## src/rtl/latch_out_debounce.sv

```systemverilog
// Synchronizes the raw latch output into the clk domain and debounces it:
// clean level, registered rise/fall strobes, pending-change flag, transition count.
module latch_out_debounce #(
    parameter int unsigned SYNC_STAGES = 2,
    parameter int unsigned STABLE_CNT  = 4,
    parameter int unsigned EVT_W       = 8
) (
    input  logic             clk,
    input  logic             rst,
    input  logic             q_in,
    output logic             level,
    output logic             rise,
    output logic             fall,
    output logic             busy,
    output logic [EVT_W-1:0] evt_cnt
);

    localparam int unsigned     CW       = $clog2(STABLE_CNT + 1);
    localparam logic [CW-1:0]   CNT_LAST = CW'(STABLE_CNT - 1);

    logic [SYNC_STAGES-1:0] sync_q;
    logic                   syncd;

    logic             level_q, level_d;
    logic             rise_q,  rise_d;
    logic             fall_q,  fall_d;
    logic [CW-1:0]    cnt_q,   cnt_d;
    logic [EVT_W-1:0] evt_q,   evt_d;

    // Pure flop chain: nothing may sit between synchronizer stages.
    always_ff @(posedge clk or negedge rst) begin
        if (!rst) begin
            sync_q <= '0;
        end else begin
            sync_q <= {sync_q[SYNC_STAGES-2:0], q_in};
        end
    end

    assign syncd = sync_q[SYNC_STAGES-1];

    always_comb begin
        level_d = level_q;
        cnt_d   = cnt_q;
        rise_d  = 1'b0;
        fall_d  = 1'b0;
        evt_d   = evt_q;
        if (syncd == level_q) begin
            cnt_d = '0;
        end else if (cnt_q == CNT_LAST) begin
            level_d = syncd;
            cnt_d   = '0;
            rise_d  = syncd;
            fall_d  = ~syncd;
            evt_d   = evt_q + EVT_W'(1);
        end else begin
            cnt_d = cnt_q + CW'(1);
        end
    end

    always_ff @(posedge clk or negedge rst) begin
        if (!rst) begin
            level_q <= 1'b0;
            rise_q  <= 1'b0;
            fall_q  <= 1'b0;
            cnt_q   <= '0;
            evt_q   <= '0;
        end else begin
            level_q <= level_d;
            rise_q  <= rise_d;
            fall_q  <= fall_d;
            cnt_q   <= cnt_d;
            evt_q   <= evt_d;
        end
    end

    assign level   = level_q;
    assign rise    = rise_q;
    assign fall    = fall_q;
    assign busy    = (cnt_q != '0);
    assign evt_cnt = evt_q;

endmodule

```

## config.mk

```make
export PLATFORM = asap7
export DESIGN_NAME = latch_out_debounce
export DESIGN_NICKNAME = d
export VERILOG_FILES = /design/src/rtl/latch_out_debounce.sv
export SDC_FILE = /design/constraint.sdc
export NUM_CORES = 1
export LEC_CHECK = 0
export BUFFER_PORTS_ARGS = -buffer_cell BUFx4_ASAP7_75t_R
export CORE_MARGIN = 1.5
export CORE_UTILIZATION = 45
export CORNER = BC
export CTS_BUF_LIST = BUFx2_ASAP7_75t_R BUFx4_ASAP7_75t_R BUFx8_ASAP7_75t_R
export CTS_CLUSTER_DIAMETER = 50
export DETAILED_ROUTE_END_ITERATION = 16
export GPL_TIMING_DRIVEN = 0
export PLACE_DENSITY = 0.68
export SYNTH_ARGS = -nofsm -noshare
export SYNTH_HDL_FRONTEND = slang
export SYNTH_SLANG_ARGS = --single-unit
```

## constraint.sdc

```tcl
# times in ps, capacitances in fF
create_clock -name clk -period 300 [get_ports clk]
set_input_delay 45 -clock clk [delete_from_list [all_inputs] [get_ports clk]]
set_output_delay 45 -clock clk [all_outputs]
set_load 5 [all_outputs]
```

==> results.md, run 1 <==
* Worst-skew pair later-pin latency at between 30 and 40 ps
* Finished Layout Cells at between 100 and 150
* Avg Vias per Cell at about 4.6
* Post-Route WL at approximately 150 microns
* Layout Skew at roughly 2.1 ps
* # rows at 17
* Mapped Area at about 10 sq um
* Simple-gate share of the synthesized area at ~17%
* Post-synth ARST share at 100%
* P&R area growth vs syn at 33.3%
* Setup bufs post-CTS at 0
* XOR/XNOR Fraction of Synth Area at between 10% and 20%
* Placed insts at 126
* CTS Root Cell: BUFx2
* Total CTS buffers at 3
* Global-route M3 utilization at between 7 and 8%
* Utilization after layout at between 60% and 70%
* Worst min path class: in2async
* CP peak stage delay at about 41 ps
* Final hold violation count at 0
* Ranking of synthesized cells by area: DFFASRHQNx1 58%, INVx1 6.3%, XNOR2x1 5.0%, AND2x2 3.4%, XNOR2x2 3.1%
* Max FO, Critical Path at 8
* RSZ-0062 raised after global routing: false
* Share of cells above drive strength 1 at between 30% and 40%
* Crit-path cells: BUFx2 -> AND3x1 -> INVx1 -> BUFx4
* Fmax at between 5000 and 6000 MHz
* Post-synthesis compound-gate area fraction at 5.87%
* CTS H-Tree Depth at 1
* Setup CP Type: reg2out
* Critical Path Start: cnt_q[2]
* Top-count cell post-synth: DFFASRHQNx1
* Clock Sink Count at 16
* Slew Limit Fails at 0
* Minimum clock period at roughly 190 ps
* Critical-path top delay cell: DFFASRHQNx1
* CTS clk-pin slew, worst paths at 21 ps
* Tot GR Track Use at between 3 and 4%
* Mean Syn Cell Area at ~0.17 sq um
* Hold_buf cts at 0
* Design Area, Final at 13.9 sq um
* Headroom to the max-slew limit at 85.4%
* Top FF cell, synth: DFFASRHQNx1
* Max VDD drop at 0.00615 V
* CTS tree: built
* Max-cap violations at 0
* Ports at 15
* Worst Path Required at approximately 260 ps
* Reg2reg start: level
* Vias in the first global route at 628
* Worst Setup Start Kind: flip-flop
* Leak Pwr at about 0.0065 uW
* Worst Max-Slew Pin Slew at approximately 47 ps
* Detail Route Antenna Nets at 0
* Cts repair resizes at 0
* Initial DRC count at 10
* DIE HEIGHT at between 7 and 8 microns
* Drt drc at 0
* Setup violations, final at 0
* Largest family of logic cells by synthesized area: simple AND/OR/NAND/NOR gates
* Crit path arrival time at about 150 ps
* Dpl hpwl at approximately 120 microns
* Post-synthesis adder-cell area fraction at 0%
* DP Area at approximately 14 sq um
* Drt first pass iters at 2
* Register area share after synthesis at ~58%
* Power per cell area at 19000 mW/mm^2
* Via count at about 600
* M4 usage at under 10%
* Grt M2 use at around 7.3%
* YS warnings at 1
* Synth top area share at between 50% and 60%
* Final Cycle Share at 63.9%
* Commonest cells post-synth: 16 x DFFASRHQNx1, 15 x INVx1, 4 x AND2x2
* Final layout net count at 100
* Outcome: completed
* Setup TNS at 0 ps
* Number of synthesized register bits at 16
* Largest net degree at the start of global routing at 17
* Crit. End Element: output port
* CTS max path bufs at 2
* Initial core utilization at 47.8%
* Routed wire per std cell at between 1 and 1.5 microns
* Most Crowded Layer GR: M3
* Filler cells at 126
* Cells after Synth at 63
* Core Area at ~22 sq um
* Global-route wire length before repair at about 280 microns
* Gpl congestion at 0.486
* Leading area contributor after synthesis: DFFASRHQNx1
* Antenna Diode Count at 0
* I/O Buffers at 14
* GRT overflow at 0
* Die X at a little under 8 microns
* Design Power at between 200 and 300 uW
* Die area at about 60 sq um
* Synth cell types at 22
## worst paths after layout
kind	slack, ps	cells past startpoint	endpoint
max	108	4	busy
min	13	1	evt_cnt[4]
max reg2reg	131	4	evt_cnt[3]
min reg2reg	31	1	sync_q[1]
max in group asynchronous	275	1	level
min in group clk	14	1	sync_q[0]
## cells by family after synthesis
| family | Yosys count |
|---|---|
| compound gates | 6 |
| xor+xnor | 7 |
| buf+inv | 16 |
| flops | 16 |
| other cells | 1 |
| simple gates | 17 |
## metrics by stage
stage,hold WS (ps),setup WS [ps]
2_1_floorplan,28.1,142
3_3_place_gp,31.1,136
3_5_place_dp,31.2,135
4_1_cts,13.2,108
5_1_grt,12.0,104
6_report,12.6,108
## registers in the layout, indices dropped and copies added, names as in the netlist
signal   flops
evt_cnt      8
cnt_q        3
sync_q       2
fall         1
level        1
rise         1
## layout by cell type, fill, tap and decap left out, types with 2 or more instances in the layout
master,Yosys,final
OR3x2,2,2
NOR2x1,2,2
OA21x2,2,2
OR3x1,2,2
XNOR2x2,2,2
AND2x2,4,4
DFFASRHQNx1,16,16
AND4x1,2,2
XNOR2x1,3,3
BUFx2,1,4
AO21x1,2,2
INVx1,15,15
BUFx4,0,14
TIEHIx1,1,16
## power by group
| group | internal (uW) | switching [uW] | leakage (uW) | total (uW) |
|---|---|---|---|---|
| registers | 79.9 | 16.0 | 0.00171 | 96.0 |
| clock network | 28.5 | 25.7 | 0.000283 | 54.1 |
| logic | 56.2 | 57.5 | 0.00447 | 114 |
## layer usage
metal / vias to the layer above / routed length (microns)
M1: 234 / -
M2: 320 / 56
M3: 29 / 77
M4: 13 / 12
M5: 0 / 7
M6: 0 / 0
M7: - / 0
## worst max-delay path, delay by kind of cell (launching register included)
kind                   cells  cell delay, ps
flip-flops                 1              41
AND/OR/NAND/NOR            1              21
buffers and inverters      3              51
## area by class of cell
class / count / area [sq um] / area share (%)
Sequential cell: 16 / 6.07 / 43.7
Multi-Input combinational cell: 30 / 3.59 / 25.8
Timing Repair Buffer: 14 / 1.43 / 10.3
Tap cell: 34 / 0.991 / 7.14
Tie cell: 16 / 0.700 / 5.04
Inverter: 15 / 0.656 / 4.72
Clock buffer: 4 / 0.394 / 2.83
Buffer: 1 / 0.0729 / 0.525
Note: power is estimated with default switching activity, not from simulation.
==> inputs of run 2 (changes only) <==
ABC_AREA = 1   (was not set)
PLACE_DENSITY = 0.7   (was 0.68)
clock period = 165 ps   (was 300 ps; I/O delays follow)
==> run 2 against run 1 <==
Clock skew grew 0.56 ps. Sequential power grew 82%. Critical endpoint is now evt_cnt[2]. Count of clock-buffer cells in the layout is the same. Largest power group unchanged. Wire length grew 14%.
==> results.md, run 2 <==
* Initial DRC count at 4 (was 10)
* Routed wire per std cell at 1.16 microns (was 1.18 microns)
* Most frequent cells in the layout: 16 x DFFASRHQNx1, 16 x TIEHIx1, 14 x INVx1, 14 x BUFx4, 9 x NAND2x1 (was 16 x DFFASRHQNx1, 16 x TIEHIx1, 15 x INVx1)
* Core Area at 24.7 sq um (was 21.8 sq um)
* XOR/XNOR Fraction of Synth Area at 9.49% (was 11.3%)
* Crit. End Element: output port (unchanged)
* Ports at 15 (unchanged)
* Most Crowded Layer GR: M2 (was M3)
* Final hold violation count at 0 (unchanged)
* Number of synthesized register bits at 16 (unchanged)
* Final layout net count at 119 (was 100)
* Worst Setup Start Kind: flip-flop (unchanged)
* Post-synthesis adder-cell area fraction at 0% (unchanged)
* I/O Buffers at 14 (unchanged)
* Gpl congestion at 0.495 (was 0.486)
* Crit-path cells: INVx1 -> BUFx4 (was BUFx2 -> AND3x1 -> INVx1 -> BUFx4)
* Die area at 66.0 sq um (was 61.0 sq um)
* # rows at 18 (was 17)
* Minimum clock period at 161 ps
* Final Cycle Share at a little over nine tenths
* Setup TNS at 0 ps (unchanged)
* M4 usage at 1.66% (was 1.45%)
* Global-route wire length before repair at 296 microns (was 275 microns)
* Register area share after synthesis at 51.3% (was 58.2%)
* R2r setup slk at 8 ps (was 131 ps)
* Setup CP Type: reg2out (unchanged)
* Layout Skew at 2.66 ps (was 2.10 ps)
* CP peak stage delay at 55 ps (was 41 ps)
* Via count at 725 (was 596)
* Tot GR Track Use at 3.48% (was 3.58%)
* Headroom to the max-slew limit at 86.1% (was 85.4%)
* Drt drc at 0 (unchanged)
* Post-synth ARST share at 100% (unchanged)
* Simple-gate share of the synthesized area at 25.2% (was 17.2%)
* M4 Routed Length at 9 microns (was 12 microns)
* Avg Vias per Cell at 4.80 (was 4.58)
* Post-synthesis compound-gate area fraction at 7.15% (was 5.87%)
* Setup violations, final at 0 (unchanged)
* Max VDD drop at 0.0125 V (was 0.00615 V)
* Worst Max-Slew Pin Slew at 44.3 ps (was 46.7 ps)
* CTS tree: built (unchanged)
* YS warnings at 1 (unchanged)
* Filler cells at 125 (was 126)
* Power per cell area at 31200 mW/mm^2 (was 19000 mW/mm^2)
* CTS H-Tree Depth at 1 (unchanged)
* Slew Limit Fails at 0 (unchanged)
* Worst Path Required at 140 ps (was 255 ps)
* Detail Route Antenna Nets at 0 (unchanged)
* Worst min path class: in2async (unchanged)
* Post-Route WL at 175 microns (was 154 microns)
* CTS Root Cell: BUFx2 (unchanged)
* Vias in the first global route at 689 (was 628)
* Antenna Diode Count at 0 (unchanged)
* Sequential share of power at 35.4% (was 36.4%)
* Largest family of logic cells by synthesized area: simple AND/OR/NAND/NOR gates (unchanged)
* Share of cells above drive strength 1 at 36.5% (was 33.3%)
* Total CTS buffers at 3 (unchanged)
* Grt M2 use at 7.07% (was 7.26%)
* Area of the multi-input gates at 5.00 sq um (was 3.59 sq um)
* Leak Pwr at 0.00770 uW (was 0.00647 uW)
* DIE HEIGHT at 8.13 microns (was 7.81 microns)
* Top-count cell post-synth: DFFASRHQNx1 (unchanged)
* Dpl hpwl at 142 microns (was 119 microns)
* Cells after Synth at 77 (was 63)
* Register area at 6.07 sq um (unchanged)
* Largest net degree at the start of global routing at 17 (unchanged)
* Pint at 295 uW (was 165 uW)
* Global-route M3 utilization at 6.90% (was 7.28%)
* Switching Fraction at 40.3% (was 37.6%)
* Synth cell types at 19 (was 22)
* Top FF cell, synth: DFFASRHQNx1 (unchanged)
* Worst-skew pair later-pin latency at 32 ps (about the same)
* P&R area growth vs syn at 33.9% (was 33.3%)
* GRT overflow at 0 (unchanged)
* WL M2 at 72 microns (was 56 microns)
* Max reg flops at 8 (unchanged)
* Mapped Area at 11.8 sq um (was 10.4 sq um)
* RSZ-0062 raised after global routing: true (was false)
* Ranking of synthesized cells by area: DFFASRHQNx1 51%, XOR2x2 8.1%, NAND2x1 6.7%, NOR2x1 5.9%, INVx1 5.5% (was DFFASRHQNx1 58%, INVx1 6.3%, XNOR2x1 5.0%, AND2x2 3.4%, XNOR2x2 3.1%)
* Critical-path top delay cell: DFFASRHQNx1 (unchanged)
* Fmax at 6220 MHz
* Switching power total at 199 uW (was 99.2 uW)
* Synth top area share at 51.3% (was 58.2%)
* Mean Syn Cell Area at 0.154 sq um (was 0.165 sq um)
* Leading area contributor after synthesis: DFFASRHQNx1 (unchanged)
* CTS max path bufs at 2 (unchanged)
* Max FO, Critical Path at 4 (was 8)
* CTS clk-pin slew, worst paths at 21 ps (about the same)
* Crit path arrival time at 136 ps (was 147 ps)
* Final hold slack at 2.93 ps (was 12.6 ps)
* Outcome: completed (unchanged)
* Clock Sink Count at 16 (unchanged)
* Die X at 8.13 microns (was 7.81 microns)
* M3 wire length at 87 microns (was 77 microns)
* Initial core utilization at 47.9% (was 47.8%)
* Drt first pass iters at 2 (unchanged)
* Clk pwr share at 19.9% (was 20.5%)
* Comb power frac at 44.7% (was 43.1%)
* Max-cap violations at 0 (unchanged)
* Commonest cells post-synth: 16 x DFFASRHQNx1, 15 x INVx1, 9 x NAND2x1 (was 16 x DFFASRHQNx1, 15 x INVx1, 4 x AND2x2)
## run 2: cell count changes in the layout (fill, tap and decap cells not counted), sizes merged, moves of 2 or more
cell / before / now
BUF: 19 / 23
NAND2: 1 / 9
NOR2: 2 / 10
NOR3: 0 / 2
OAI21: 1 / 3
OR3: 4 / 1
XNOR2: 5 / 1
XOR2: 2 / 6
## run 2: path summary, 6_finish.rpt
kind                                 start    endpoint  cells past startpoint
worst max-delay path            evt_cnt[2]  evt_cnt[2]                      2
worst min-delay path                   rst  evt_cnt[7]                      2
worst max register to register    cnt_q[0]  evt_cnt[4]                      5
worst min register to register   sync_q[0]   sync_q[1]                      1
max in group asynchronous              rst        fall                      2
min in group clk                      q_in   sync_q[0]                      2
## run 2: power by group through the flow
stage	Sequential [uW]	Clock, uW	Combinational [uW]
after floorplan	172	0	160
after global placement	174	0	213
final	175	98.2	221
after CTS	171	99.0	218
after global routing	177	104	229
after detailed placement	175	0	215
## run 2: cells by family (layout without fill, tap and decap cells)
kind of cell	Yosys count	count (layout)
DFF	16	16
buffers and inverters	16	39
AOI/OAI and AO/OA	8	8
xor gates and xnor gates	7	7
and+or+nand+nor	29	29
other	1	16
## run 2: worst max-delay path, delay by kind of cell (launching register included)
family                 cells  cell delay (ps)
DFF                        1               55
buffers and inverters      2               47
## run 2: final cells by class
type                       count  share of cell area, %
timing repair buffer          19                   11.6
tap                           36                   6.63
inverter                      16                   4.97
clock buffer                   4                   2.49
tie                           16                   4.42
sequential                    16                   38.3
multi-input combinational     44                   31.6
## run 2: metrics by stage
stage                     std cells  worst slack [ps]  area [sq um]  util [%]  power, uW
after detailed placement        142              2.68          15.0      60.6        389
after global routing            151             -1.06          15.8      64.2        510
after CTS                       149              2.32          15.6      63.2        487
after floorplan                  92              9.09          12.5         -        332
final                           151              4.24          15.8      64.2        494
after global placement          142              3.18          15.0      60.6        387
## run 2: metal layers
metal,up-vias,share of wire (%)
M1,288,-
M2,401,41
M3,24,50
M4,12,5.1
M5,0,2.9
M6,0,0
M7,-,0
## run 2: timing repair
action	4_1_cts	5_1_grt
setup endpoints to repair	1	3
hold buffers	2	0
setup buffers	1	2
endpoints found under the hold margin	17	0
gates resized for setup	0	2
==> inputs of run 3 (changes only) <==
CTS_CLUSTER_DIAMETER = not set   (was 50)
clock period = 140 ps   (was 165 ps; I/O delays follow)
==> run 3 against run 2 <==
The flow now finishes with violations (negative hold slack, negative setup slack). Hold slack worse by 3.3 ps. Register-to-register slack worse by 21 ps. Critical endpoint is now evt_cnt[0]. Clock power up 19%. Sequential cell count stayed put. Largest power group unchanged. Via count rose by 14%. Non-clock buffer count rose by 22. Utilization rose by 9.5 points. Final cell count increased by 15%. Critical path depth is 2 higher. Count of clock-buffer cells in the layout stayed put. Critical path type is now reg2reg.
==> results.md, run 3 (synthesis results as in run 2) <==
* Outcome: finished with violations (was completed)
* Failing checks: negative hold slack, negative setup slack
* Die X at 8.13 microns (unchanged)
* Max FO, Critical Path at 7 (was 4)
* Worst Max-Slew Pin Slew at 40.6 ps (was 44.3 ps)
* Clock Sink Count at 16 (unchanged)
* Worst r2r path cells at 4 (was 5)
* Core Area at 24.7 sq um (unchanged)
* Fmax at around 6500 MHz
* Largest net degree at the start of global routing at 17 (unchanged)
* Dpl hpwl at 146 microns (was 142 microns)
* CTS max path bufs at 2 (unchanged)
* CTS clk-pin slew, worst paths at 21 ps (about the same)
* Initial core utilization at 47.9% (unchanged)
* Final layout net count at 141 (was 119)
* # rows at 18 (unchanged)
* I/O Buffers at 14 (unchanged)
* Detail Route Antenna Nets at 0 (unchanged)
* Minimum clock period at approximately 150 ps
* Most common cell after layout, fill and taps aside: BUFx3
* CTS H-Tree Depth at 1 (unchanged)
* Drt drc at 0 (unchanged)
* Worst-skew pair later-pin latency at 32 ps (about the same)
* Fin worst setup slack at -13.5 ps (was 4.24 ps)
* Max VDD drop at 0.0209 V (was 0.0125 V)
* P&R area growth vs syn at 53.8% (was 33.9%)
* Setup CP Type: reg2reg (was reg2out)
* Design Area, Final at 18.2 sq um (was 15.8 sq um)
* Final hold violation count at 1 (was 0)
* Tot GR Track Use at 4.15% (was 3.48%)
* Die area at 66.0 sq um (unchanged)
* CTS tree: built (unchanged)
* Power per cell area at 37400 mW/mm^2 (was 31200 mW/mm^2)
* Max reg flops at 8 (unchanged)
* Layout Skew at 2.47 ps (was 2.66 ps)
* GRT overflow at 0 (unchanged)
* Register area at 6.07 sq um (unchanged)
* DP Worst Slack at -22.5 ps (was 2.68 ps)
* Total CTS buffers at 3 (unchanged)
* Initial DRC count at 16 (was 4)
* RSZ-0062 raised after global routing: true (unchanged)
* Most frequent cells in the layout: 24 x BUFx3, 16 x DFFASRHQNx1, 16 x TIEHIx1 (was 16 x DFFASRHQNx1, 16 x TIEHIx1, 14 x INVx1, 14 x BUFx4, 9 x NAND2x1)
* Area of the multi-input gates at 5.18 sq um (was 5.00 sq um)
* Ports at 15 (unchanged)
* Setup violations, final at 11 (was 0)
* Worst Path Required at 162 ps (was 140 ps)
* Antenna Diode Count at 0 (unchanged)
* Leak Pwr at 0.0106 uW (was 0.00770 uW)
* Filler cells at 125 (unchanged)
* Global-route wire length before repair at 354 microns (was 296 microns)
* Routed wire per std cell at 1.20 microns (was 1.16 microns)
* Worst Setup Start Kind: flip-flop (unchanged)
* Crit path arrival time at 175 ps (was 136 ps)
* Vias in the first global route at 849 (was 689)
* Max-cap violations at 0 (unchanged)
* Via count at 829 (was 725)
* Gpl congestion at 0.488 (was 0.495)
* Post-Route WL at 208 microns (was 175 microns)
* Slew Limit Fails at 0 (unchanged)
* Final Cycle Share at 110%
* Final hold slack at -0.328 ps (was 2.93 ps)
* DIE HEIGHT at 8.13 microns (unchanged)
* CTS Root Cell: BUFx2 (unchanged)
* Avg Vias per Cell at 4.79 (was 4.80)
* DP Area at 15.1 sq um (was 15.0 sq um)
* Drt first pass iters at 2 (unchanged)
* Headroom to the max-slew limit at 87.3% (was 86.1%)
* Crit. End Element: flip-flop (was output port)
* Worst min path class: in2async (unchanged)
* Share of cells above drive strength 1 at 53.3% (was 36.5%)
run 3: cell types whose count changed in the layout (fill, tap and decap cells not counted), sizes merged:
cell	change
BUF	+22
run 3: critical path, cell delays in order (launching register included):
cell and delay (ps):
DFFASRHQNx1 50, XNOR2x2 32, NOR2x2 19, BUFx3 18
XOR2x2 23
run 3: layout make-up:
| class | instances | share of cell area [%] |
|---|---|---|
| Inverter | 16 | 4.81 |
| Tap cell | 36 | 5.77 |
| Clock buffer | 4 | 2.17 |
| Tie cell | 16 | 3.85 |
| Sequential cell | 16 | 33.4 |
| Multi-Input combinational cell | 44 | 28.5 |
| Timing Repair Buffer | 41 | 21.6 |
run 3: per-layer routing:
layer	vias up	GRT usage [%]	routed length (microns)
M2	455	7.79	74
M4	12	1.85	14
M6	0	0	0
M5	0	2.13	10
M3	30	8.52	109
M1	332	-	-
M7	-	0	0
run 3: timing repair:
item                                   CTS  global route
hold buffers                             3             0
setup buffers                           18             6
resized for setup                       11             5
gates cloned                             0             0
setup endpoints to repair               19            17
pin swaps                               11             3
endpoints found under the hold margin   17             0
run 3: stage by stage:
stage	TNS, ps	hold slack [ps]	power, uW	util, %	cells
floorplan	-75.0	4.10	394	-	92
global placement	-132	27.3	460	61.4	142
finish	-88.7	-0.328	681	73.7	173
detailed placement	-137	27.4	464	61.4	142
CTS	-69.4	0.0720	650	71.2	167
global route	-148	0.391	702	73.7	173
run 3: final timing paths:
check,from,end,slack [ps]
worst max-delay path,level,evt_cnt[0],-14
worst min-delay path,rst,evt_cnt[2],-0.3
worst max register to register,level,evt_cnt[0],-14
worst min register to register,sync_q[0],sync_q[1],29
max in group asynchronous,rst,evt_cnt[7],108
min in group clk,q_in,sync_q[0],2
run 3: report_power, final:
part           switching [uW]  internal (uW)
sequential               31.9            168
clock                    55.5           61.0
combinational             176            189
